$ cat src/rtl/wb_pkg.sv
// rtl/wb_pkg.sv - shared types and constants for the write-back stage
package wb_pkg;

    typedef enum logic {
        RUN    = 1'b0,
        HALTED = 1'b1
    } wb_state_t;

    localparam int SRC_ALU = 0;
    localparam int SRC_MEM = 1;
    localparam int SRC_PC4 = 2;
    localparam int SRC_PCT = 3;
    localparam int SRC_IMM = 4;

    localparam logic [7:0] ECALL_PASS_A0 = 8'h00;

endpackage

$ cat src/rtl/result_mux_n.sv
// rtl/result_mux_n.sv - one-of-N result selector with zero default
module result_mux_n #(
    parameter int NUM_SRC    = 5,
    parameter int DATA_WIDTH = 64,
    parameter int SEL_W      = $clog2(NUM_SRC)
) (
    input  logic [NUM_SRC*DATA_WIDTH-1:0] i_data,
    input  logic [SEL_W-1:0]              i_sel,
    output logic [DATA_WIDTH-1:0]         o_data
);

    // Out-of-range selects fall through every compare and keep the zero default.
    always_comb begin
        o_data = '0;
        for (int i = 0; i < NUM_SRC; i++) begin
            if (int'(i_sel) == i) begin
                o_data = i_data[i*DATA_WIDTH +: DATA_WIDTH];
            end
        end
    end

endmodule

$ cat src/rtl/write_back_unit.sv
// rtl/write_back_unit.sv - registered write-back stage with retire count and ecall halt
module write_back_unit
    import wb_pkg::*;
#(
    parameter int ADDR_WIDTH = 64,
    parameter int DATA_WIDTH = 64,
    parameter int REG_ADDR_W = 5,
    parameter int NUM_SRC    = 5,
    parameter int SEL_W      = $clog2(NUM_SRC),
    parameter int CNT_WIDTH  = 64
) (
    input  logic                          i_clk,
    input  logic                          i_arstn,
    input  logic                          i_valid,
    input  logic                          i_stall,
    input  logic                          i_flush,
    input  logic [NUM_SRC*DATA_WIDTH-1:0] i_src_data,
    input  logic [SEL_W-1:0]              i_result_src,
    input  logic [REG_ADDR_W-1:0]         i_rd_addr,
    input  logic                          i_reg_we,
    input  logic                          i_ecall_instr,
    input  logic [3:0]                    i_cause,
    input  logic [7:0]                    i_a0_reg_lsb,
    output logic [DATA_WIDTH-1:0]         o_result,
    output logic [REG_ADDR_W-1:0]         o_rd_addr,
    output logic                          o_reg_we,
    output logic                          o_retire,
    output logic [CNT_WIDTH-1:0]          o_instret,
    output logic                          o_accept,
    output logic                          o_halt,
    output logic [7:0]                    o_exit_a0,
    output logic [3:0]                    o_exit_cause
);

    // PC-derived sources are pre-widened into DATA_WIDTH lanes, so the PC must fit.
    if (ADDR_WIDTH > DATA_WIDTH) begin : g_bad_addr_width
        $error("ADDR_WIDTH must not exceed DATA_WIDTH");
    end

    wb_state_t                     r_state;
    wb_state_t                     w_next_state;
    logic                          r_valid;
    logic [NUM_SRC*DATA_WIDTH-1:0] r_src_data;
    logic [SEL_W-1:0]              r_result_src;
    logic [REG_ADDR_W-1:0]         r_rd_addr;
    logic                          r_reg_we;
    logic                          r_ecall;
    logic [3:0]                    r_cause;
    logic [7:0]                    r_a0;
    logic [CNT_WIDTH-1:0]          r_instret;
    logic [7:0]                    r_exit_a0;
    logic [3:0]                    r_exit_cause;
    logic                          w_halt_req;

    assign w_halt_req = r_valid & r_ecall;

    always_ff @(posedge i_clk or negedge i_arstn) begin
        if (!i_arstn) begin
            r_state <= RUN;
        end else begin
            r_state <= w_next_state;
        end
    end

    always_comb begin
        w_next_state = r_state;
        case (r_state)
            RUN:     if (w_halt_req) w_next_state = HALTED;
            HALTED:  w_next_state = HALTED;
            default: w_next_state = RUN;
        endcase
    end

    // The instruction captured alongside the retiring ecall is dropped here,
    // since upstream only sees o_accept fall one cycle later.
    always_ff @(posedge i_clk or negedge i_arstn) begin
        if (!i_arstn) begin
            r_valid      <= 1'b0;
            r_src_data   <= '0;
            r_result_src <= '0;
            r_rd_addr    <= '0;
            r_reg_we     <= 1'b0;
            r_ecall      <= 1'b0;
            r_cause      <= '0;
            r_a0         <= '0;
            r_instret    <= '0;
            r_exit_a0    <= '0;
            r_exit_cause <= '0;
        end else begin
            if ((r_state == HALTED) || w_halt_req || i_flush || i_stall) begin
                r_valid <= 1'b0;
            end else begin
                r_valid <= i_valid;
            end

            if (!i_stall && (r_state == RUN)) begin
                r_src_data   <= i_src_data;
                r_result_src <= i_result_src;
                r_rd_addr    <= i_rd_addr;
                r_reg_we     <= i_reg_we;
                r_ecall      <= i_ecall_instr;
                r_cause      <= i_cause;
                r_a0         <= i_a0_reg_lsb;
            end

            if (r_valid) begin
                r_instret <= r_instret + CNT_WIDTH'(1);
            end

            if (w_halt_req) begin
                r_exit_a0    <= r_a0;
                r_exit_cause <= r_cause;
            end
        end
    end

    result_mux_n #(
        .NUM_SRC    (NUM_SRC),
        .DATA_WIDTH (DATA_WIDTH),
        .SEL_W      (SEL_W)
    ) u_result_mux (
        .i_data (r_src_data),
        .i_sel  (r_result_src),
        .o_data (o_result)
    );

    assign o_rd_addr    = r_rd_addr;
    assign o_reg_we     = r_valid & r_reg_we & (r_rd_addr != '0) & ~r_ecall;
    assign o_retire     = r_valid;
    assign o_instret    = r_instret;
    assign o_accept     = (r_state == RUN);
    assign o_halt       = (r_state == HALTED);
    assign o_exit_a0    = r_exit_a0;
    assign o_exit_cause = r_exit_cause;

endmodule

$ cat config.mk
export PLATFORM = ihp-sg13g2
export DESIGN_NAME = write_back_unit
export DESIGN_NICKNAME = d
export VERILOG_FILES = /design/src/rtl/wb_pkg.sv /design/src/rtl/result_mux_n.sv /design/src/rtl/write_back_unit.sv
export SDC_FILE = /design/constraint.sdc
export NUM_CORES = 1
export LEC_CHECK = 0
export ABC_AREA = 1
export BUFFER_PORTS_ARGS = -buffer_cell sg13g2_buf_2
export CORE_UTILIZATION = 30
export DETAILED_ROUTE_END_ITERATION = 8
export SLEW_MARGIN = 20
export SYNTH_ARGS = -nofsm -noshare
export SYNTH_HDL_FRONTEND = slang
export SYNTH_SLANG_ARGS = --single-unit
$ cat constraint.sdc
create_clock -name i_clk -period 4.77 [get_ports i_clk]
set_clock_uncertainty 0.15 [all_clocks]
set_input_delay 0.954 -clock i_clk [delete_from_list [all_inputs] [get_ports i_clk]]
set_output_delay 0.954 -clock i_clk [all_outputs]
set_load 0.02 [all_outputs]
==> impl_metrics.json, run 1 <==
{
  "status": "finished, final reports clean",
  "track_usage": 0.0797,
  "p_per_area_nw_per_um2": 338,
  "critPathKind": "reg -> out",
  "synth_comb_area_leader": "multiplexers",
  "synth_xor_area_frac": 0.0226,
  "critPathArrivalTime_ns": 2.18,
  "clk_pin_slew_ns": 0.02,
  "drc": 0,
  "yosys.cell_types.count": 27,
  "finalHoldViolations": 0,
  "fp.coreArea_um2": 108000,
  "first_pass_iters": 5,
  "final.setup.tns_ns": 0,
  "drt_iter0_markers": 683,
  "leakage_nw": 4530,
  "wl_per_cell_um": 39.9,
  "grt.overflow.total": 0,
  "grt_pass1_vias": 14600,
  "synthMuxAreaShare": 0.182,
  "io_pins": 496,
  "fin_crit_ns": 3.29,
  "die_w_um": 365,
  "cts-root-buf": "buf_16",
  "htree_levels": 3,
  "end_kind": "output port",
  "drive_gt1_frac": 0.272,
  "avgSynthCellArea_um2": 22.6,
  "tap_cells": 0,
  "fmax_mhz": 304,
  "vias": 13300,
  "critPathRequiredTime_ns": 3.67,
  "mostFrequentLayoutCell": "buf_2",
  "dieArea_um2": 133000,
  "dp_slack_ns": 1.55,
  "die_y_um": 365,
  "syn-num-nets": 1795,
  "dp_hpwl_um": 68800,
  "drv_fanout": 0,
  "ys_seq_area_frac": 0.629,
  "syn_to_final_growth_pct": 24.8,
  "setup_slack_ns": 1.48,
  "yosys.area_share.simple": 0.102,
  "synth_compound_area_frac": 0.0366,
  "clock_latency_ns": 0.29,
  "ant_nets": 0,
  "clockBufferDepth": 3,
  "max_cap_viol_count": 0,
  "vias_per_cell": 6.32,
  "antenna_cells": 0,
  "port_buffers": 495,
  "synth_area_leaders": "dfrbpq_1 (63%), mux2_1 (18%), nand2_1 (5.4%), a22oi_1 (2.5%), nand4_1 (2.2%)",
  "cts-resized-gates": 0,
  "grt_max_degree": 9,
  "tightest_slew_ns": 0.831,
  "final_max_slew_viol_count": 0,
  "syn_area_um2": 32700,
  "postCtsSetupRepairBufs": 0,
  "critPathLaunchType": "register",
  "cts_buffers": 62,
  "yosysTopAreaCellShare": 0.629,
  "yosys_warnings": 1,
  "cp_max_fo": 8,
  "setup_viol": 0,
  "layout_common_cells": "buf_2 (499), dfrbpq_1 (420), mux2_1 (328), nand2_1 (243), buf_1 (178)",
  "grt_pass1_wl_um": 121000,
  "grt_antenna_before_repair": 0,
  "rows": 87,
  "finalPower_mw": 13.8,
  "yosysTopAreaCell": "dfrbpq_1",
  "nets": 2454,
  "yosys_register_bits": 420,
  "slew_headroom": 0.669,
  "finalWirelength_um": 84200,
  "gp_congestion": 0.641,
  "rsz0062_at_grt": "false",
  "min_period_over_period": 0.689,
  "min_path_type": "reg -> reg",
  "syn-instance-count": 1448,
  "fin_util": 0.377,
  "cts_sinks": 420,
  "tritoncts": "built",
  "holdBufCountCts": 0,
  "start_util": 0.302,
  "ys.flop_type": "dfrbpq_1",
  "ir_drop_v": 0.00499
}
## critical path, cell delays in order (launching register included)
cell and delay [ns]:
dfrbpq_1 0.21, nor3_1 0.66, buf_1 0.38, buf_1 0.29, a22oi_1 0.13, nand3_1 0.11, buf_2 0.12
## report_power, final
group / total (mW) / internal, mW / switching, mW
Sequential: 7.39 / 6.83 / 0.557
Clock: 3.02 / 1.98 / 1.04
Combinational: 3.40 / 1.65 / 1.75
Total: 13.8 / 10.5 / 3.34
## final cells by class
| cell class | instances | area (um2) |
|---|---|---|
| fill | 6544 | 67600 |
| clock inverter | 1 | 10.9 |
| inverter | 48 | 265 |
| multi-input combinational | 897 | 11200 |
| timing repair buffer | 678 | 5840 |
| sequential | 420 | 20600 |
| clock buffer | 65 | 2950 |
## metal layers
layer / share of wire / wire length (um) / vias to the layer above / track usage
Metal5: 0.000083 / 7 / - / 0
Metal4: 0.017 / 1440 / 2 / 0.000537
Metal3: 0.50 / 41700 / 190 / 0.142
Metal2: 0.49 / 41000 / 6396 / 0.179
Metal1: - / - / 6732 / -
## sequential cells by signal (all words and copies together) (netlist names)
name          flops
o_halt            1
r_ecall           1
o_rd_addr         5
r_result_src      3
o_exit_a0         8
o_exit_cause      4
r_a0              8
r_reg_we          1
r_src_data      320
r_cause           4
o_instret        64
o_retire          1
## kinds of logic (layout without fill, tap and decap cells)
| family | after synthesis | count (layout) |
|---|---|---|
| XOR/XNOR | 51 | 51 |
| AND/OR/NAND/NOR | 401 | 401 |
| buffers and inverters | 131 | 792 |
| flip-flops | 420 | 420 |
| multiplexers | 328 | 328 |
| AO/OA/AOI/OAI | 117 | 117 |
## cells in the mapped netlist (all sizes together), types with 19 or more instances
library cell,count
a22oi,76
buf,83
dfrbpq,420
inv,48
mux2,328
nand2,244
nand3,23
nand4,67
nor2,24
nor3,19
o21ai,26
xnor2,36
## metrics by stage
stage	std cells	cell area [um2]	hold slack, ns
floorplan	1448	32700	0.131
global placement	2043	37900	0.123
detailed placement	2043	37900	0.125
CTS	2109	40900	0.133
global route	2109	40900	0.145
finish	2109	40900	0.129
## final timing paths
| path | slack (ns) | from | depth (start not counted) | endpoint |
|---|---|---|---|---|
| worst max-delay path | 1.48 | r_result_src[0] | 6 | o_result[31] |
| worst min-delay path | 0.13 | o_instret[63] | 1 | o_instret[63] |
| worst max register to register | 2.12 | o_instret[1] | 12 | o_instret[47] |
| worst min register to register | 0.13 | o_instret[63] | 1 | o_instret[63] |
| max in group asynchronous | 2.48 | i_arstn | 6 | r_src_data[197] |
| min in group asynchronous | 0.93 | i_arstn | 2 | r_src_data[70] |
No activity file was read; power rests on OpenSTA's default activity.
==> inputs of run 2 (changes only) <==
- clock period: 4.77 -> 3.3 ns (I/O delays scaled with it)
==> impl_metrics.json, run 2 (synthesized netlist as in run 1, its figures left out) <==
{
  "status": "finished, final reports clean",
  "fp.coreArea_um2": 108000,
  "dp_hpwl_um": 68100,
  "drive_gt1_frac": 0.276,
  "start_util": 0.302,
  "finalPower_mw": 20.0,
  "grt.overflow.total": 0,
  "critPathKind": "reg -> out",
  "min_path_type": "reg -> reg",
  "cp_max_fo": 8,
  "grt_pass1_wl_um": 120000,
  "nets": 2463,
  "first_pass_iters": 5,
  "drv_fanout": 0,
  "grt_antenna_before_repair": 0,
  "clk_pin_slew_ns": 0.03,
  "cts-resized-gates": 0,
  "tap_cells": 0,
  "gp_congestion": 0.641,
  "grt_max_degree": 9,
  "tightest_slew_ns": 0.634,
  "fin_crit_ns": 2.77,
  "largest_reg_flops": 320,
  "setup_viol": 0,
  "dieArea_um2": 133000,
  "min_period_over_period": 0.838,
  "io_pins": 496,
  "drt_iter0_markers": 588,
  "max_cap_viol_count": 0,
  "mostFrequentLayoutCell": "buf_2",
  "clockBufferDepth": 3,
  "rsz0062_at_grt": "false",
  "fmax_mhz": 362,
  "postCtsSetupRepairBufs": 0,
  "ant_nets": 0,
  "p_per_area_nw_per_um2": 488,
  "setup_slack_ns": 0.534,
  "syn_to_final_growth_pct": 25.1,
  "critPathArrivalTime_ns": 1.96,
  "track_usage": 0.0791,
  "layout_common_cells": "buf_2 (508), dfrbpq_1 (420), mux2_1 (328), nand2_1 (243), buf_1 (177)",
  "clock_latency_ns": 0.28,
  "wl_per_cell_um": 39.4,
  "nFillCells": 6573,
  "hold_path_end": "o_instret[63]",
  "dp_slack_ns": 0.657,
  "rr_startpoint": "o_instret[0]",
  "rows": 87,
  "finalWirelength_um": 83500,
  "leakage_nw": 4510,
  "regMostFlops": "r_src_data",
  "timing.rr.end": "o_instret[44]",
  "slew_headroom": 0.747,
  "final_max_slew_viol_count": 0,
  "end_kind": "output port",
  "port_buffers": 495,
  "regArea_um2": 20600,
  "vias_per_cell": 6.22,
  "r2r_slack_ns": 0.61,
  "min_from": "o_instret[63]",
  "cts_sinks": 420,
  "drc": 0,
  "vias": 13200,
  "cts-root-buf": "buf_16",
  "cts_buffers": 62,
  "grt_pass1_vias": 14700,
  "holdBufCountCts": 0,
  "reg2regPathDepth": 12,
  "finalHoldViolations": 0,
  "critPathLaunchType": "register",
  "multiInputGateArea_um2": 11200,
  "final.setup.tns_ns": 0,
  "tritoncts": "built",
  "antenna_cells": 0,
  "holdPathStages": 1,
  "die_w_um": 365,
  "htree_levels": 3,
  "ir_drop_v": 0.00754,
  "die_y_um": 365,
  "critPathRequiredTime_ns": 2.49
}
## run 2: cell count changes in the layout (fill, tap and decap cells not counted)
cell / previous run / this run
buf_2: 499 / 508
buf_1: 178 / 177
buf_8: 1 / 2
## run 2: area by class of cell
cell class,count,share of cell area
Clock buffer,65,0.0720
Clock inverter,1,0.000266
Inverter,48,0.00647
Multi-Input combinational cell,897,0.274
Sequential cell,420,0.502
Timing Repair Buffer,687,0.145
## run 2: per-stage QoR
step / cell area [um2] / util / instances / hold WS, ns
global route: 41000 / 0.378 / 2118 / 0.144
floorplan: 32700 / - / 1448 / 0.131
finish: 41000 / 0.378 / 2118 / 0.130
CTS: 41000 / 0.378 / 2118 / 0.128
detailed placement: 38000 / 0.350 / 2052 / 0.120
global placement: 38000 / 0.350 / 2052 / 0.123
## run 2: worst max path at each step
stage,from,end,slack (ns),depth (start not counted)
final,r_result_src[1],o_result[41],0.53,7
after global routing,r_result_src[1],o_result[49],0.27,7
after CTS,r_result_src[1],o_result[41],0.44,7
after detailed placement,o_instret[0],o_instret[44],0.66,12
after global placement,o_instret[1],o_instret[44],0.78,12
after floorplan,o_retire,o_instret[50],1.09,15
## run 2: report_power, final
group          internal (mW)  switching [mW]
clock                   2.86            1.52
sequential              9.87           0.781
combinational           2.40            2.56
total                   15.1            4.86
## run 2: critical path, stage by stage (launching register included)
cell,delay [ns]
dfrbpq_1,0.20
inv_1,0.06
nor3_1,0.50
buf_1,0.29
buf_1,0.27
nand2_1,0.14
nand4_1,0.09
buf_2,0.11
## run 2: layer usage
metal	track usage	share of wire	up-vias	wire, um
Metal5	0	0.000084	-	7
Metal4	0.000253	0.011	4	917
Metal3	0.143	0.50	149	41700
Metal2	0.175	0.49	6254	40800
Metal1	-	-	6758	-
==> inputs of run 3 (changes only) <==
- clock period: 3.3 -> 2.9 ns (I/O delays scaled with it)
==> impl_metrics.json, run 3 (synthesized netlist as in run 1, its figures left out) <==
{
  "max_stage_delay_ns": 0.43,
  "drc": 0,
  "regMostFlops": "r_src_data",
  "dieArea_um2": 133000,
  "critPathLaunchType": "register",
  "crit_slowest_cell": "nor2_1",
  "ir_drop_v": 0.00756,
  "finalWirelength_um": 83200,
  "track_usage": 0.0785,
  "timing.rr.end": "o_instret[44]",
  "cts_buffers": 62,
  "rr_startpoint": "o_instret[1]",
  "critPathRequiredTime_ns": 2.17,
  "reg2regPathDepth": 13,
  "min_path_type": "reg -> reg",
  "rows": 87,
  "vias_per_cell": 6.20,
  "r2r_slack_ns": 0.36,
  "tap_cells": 0,
  "io_pins": 496,
  "finalPower_mw": 22.8,
  "comb_power_share": 0.250,
  "critPathKind": "reg -> out",
  "nets": 2474,
  "gp_congestion": 0.645,
  "clk_pin_slew_ns": 0.02,
  "die_w_um": 365,
  "htree_levels": 3,
  "fin_crit_ns": 2.61,
  "fp.coreArea_um2": 108000,
  "layout_common_cells": "buf_2 (511), dfrbpq_1 (420), mux2_1 (328), nand2_1 (243), buf_1 (179)",
  "rsz0062_at_grt": "false",
  "min_period_over_period": 0.901,
  "wl_per_cell_um": 39.1,
  "status": "finished, final reports clean",
  "start_util": 0.302,
  "cts_sinks": 420,
  "ant_nets": 0,
  "holdPathStages": 1,
  "syn_to_final_growth_pct": 25.6,
  "end_kind": "output port",
  "crit_start": "r_result_src[2]",
  "grt.overflow.total": 0,
  "first_pass_iters": 5,
  "vias": 13200,
  "max_cap_viol_count": 0,
  "grt_max_degree": 9,
  "grt_pass1_vias": 14800,
  "drive_gt1_frac": 0.279,
  "critPathArrivalTime_ns": 1.88,
  "port_buffers": 495,
  "cts-root-buf": "buf_16",
  "tritoncts": "built",
  "switchingPower_mw": 5.52,
  "dp_hpwl_um": 68300,
  "finalHoldViolations": 0,
  "cp_max_fo": 8,
  "clkPwrFrac": 0.218,
  "holdBufCountCts": 0,
  "seqPwrFrac": 0.532,
  "die_y_um": 365,
  "setup_slack_ns": 0.288,
  "setup_viol": 0,
  "dp_slack_ns": 0.299,
  "leakage_nw": 4510,
  "clock_latency_ns": 0.29,
  "path_cells": "inv_1 > nand2_1 > nor2_1 > buf_1 > buf_1 > nand2_1 > nand4_1 > buf_2",
  "mostFrequentLayoutCell": "buf_2",
  "tightest_slew_ns": 0.552,
  "grt_antenna_before_repair": 1,
  "drv_fanout": 0,
  "largest_reg_flops": 320,
  "final.setup.tns_ns": 0,
  "fmax_mhz": 383,
  "swShare": 0.242,
  "clockBufferDepth": 3,
  "drt_iter0_markers": 558,
  "p_per_area_nw_per_um2": 554,
  "crit_end": "o_result[49]",
  "p_int_mw": 17.3,
  "antenna_cells": 0,
  "slew_headroom": 0.780,
  "final_max_slew_viol_count": 0,
  "grt_pass1_wl_um": 119000
}
run 3: changes by cell type in the layout (fill, tap and decap cells not counted), sizes merged:
cell,delta
buf,+11
run 3: area by class of cell:
class                           count  area (um2)
Sequential cell                   420       20600
Multi-Input combinational cell    897       11200
Fill cell                        6540       67300
Inverter                           48         265
Clock buffer                       65        2950
Timing Repair Buffer              698        6090
Clock inverter                      1        10.9
run 3: critical path: cells and delay by family (launching register included):
kind | cells | cell delay (ns)
buffers and inverters | 4 | 0.73
and+or+nand+nor | 4 | 0.68
DFF | 1 | 0.19
run 3: power by group through the flow:
stage                     Combinational [mW]  Clock (mW)  Sequential, mW
final                                   5.69        4.98            12.1
after global routing                    6.17        5.21            12.3
after CTS                               5.76        5.01            12.1
after detailed placement                5.72           0            12.2
after global placement                  5.66           0            12.1
after floorplan                         3.44           0            11.9
run 3: stage by stage:
step                cells  cell area (um2)  utilization  hold WS, ns
detailed placement   2062            38100        0.352        0.130
global route         2129            41100        0.379        0.154
CTS                  2128            41100        0.379        0.137
floorplan            1448            32700            -        0.131
finish               2129            41100        0.379        0.133
global placement     2062            38100        0.352        0.130
run 3: what timing repair did:
item	CTS	global route
endpoints found under the setup margin	0	13
setup buffers	0	1
resized for setup	0	2
run 3: worst min path at each step:
stage / start / slack [ns] / end
5_1_grt: o_instret[41] / 0.15 / o_instret[41]
3_3_place_gp: o_exit_a0[2] / 0.13 / o_exit_a0[2]
3_5_place_dp: o_instret[63] / 0.13 / o_instret[63]
4_1_cts: o_instret[63] / 0.14 / o_instret[63]
6_report: o_instret[63] / 0.13 / o_instret[63]
2_1_floorplan: r_a0[0] / 0.13 / r_a0[0]
run 3: routing by layer:
layer   vias to the layer above  track usage  share of wire  routed length [um]
Metal1                     6772            -              -                   -
Metal5                        -            0        0.00032                  27
Metal3                      171        0.143           0.50               41700
Metal2                     6255        0.172           0.49               40400
Metal4                        8            0          0.013                1050
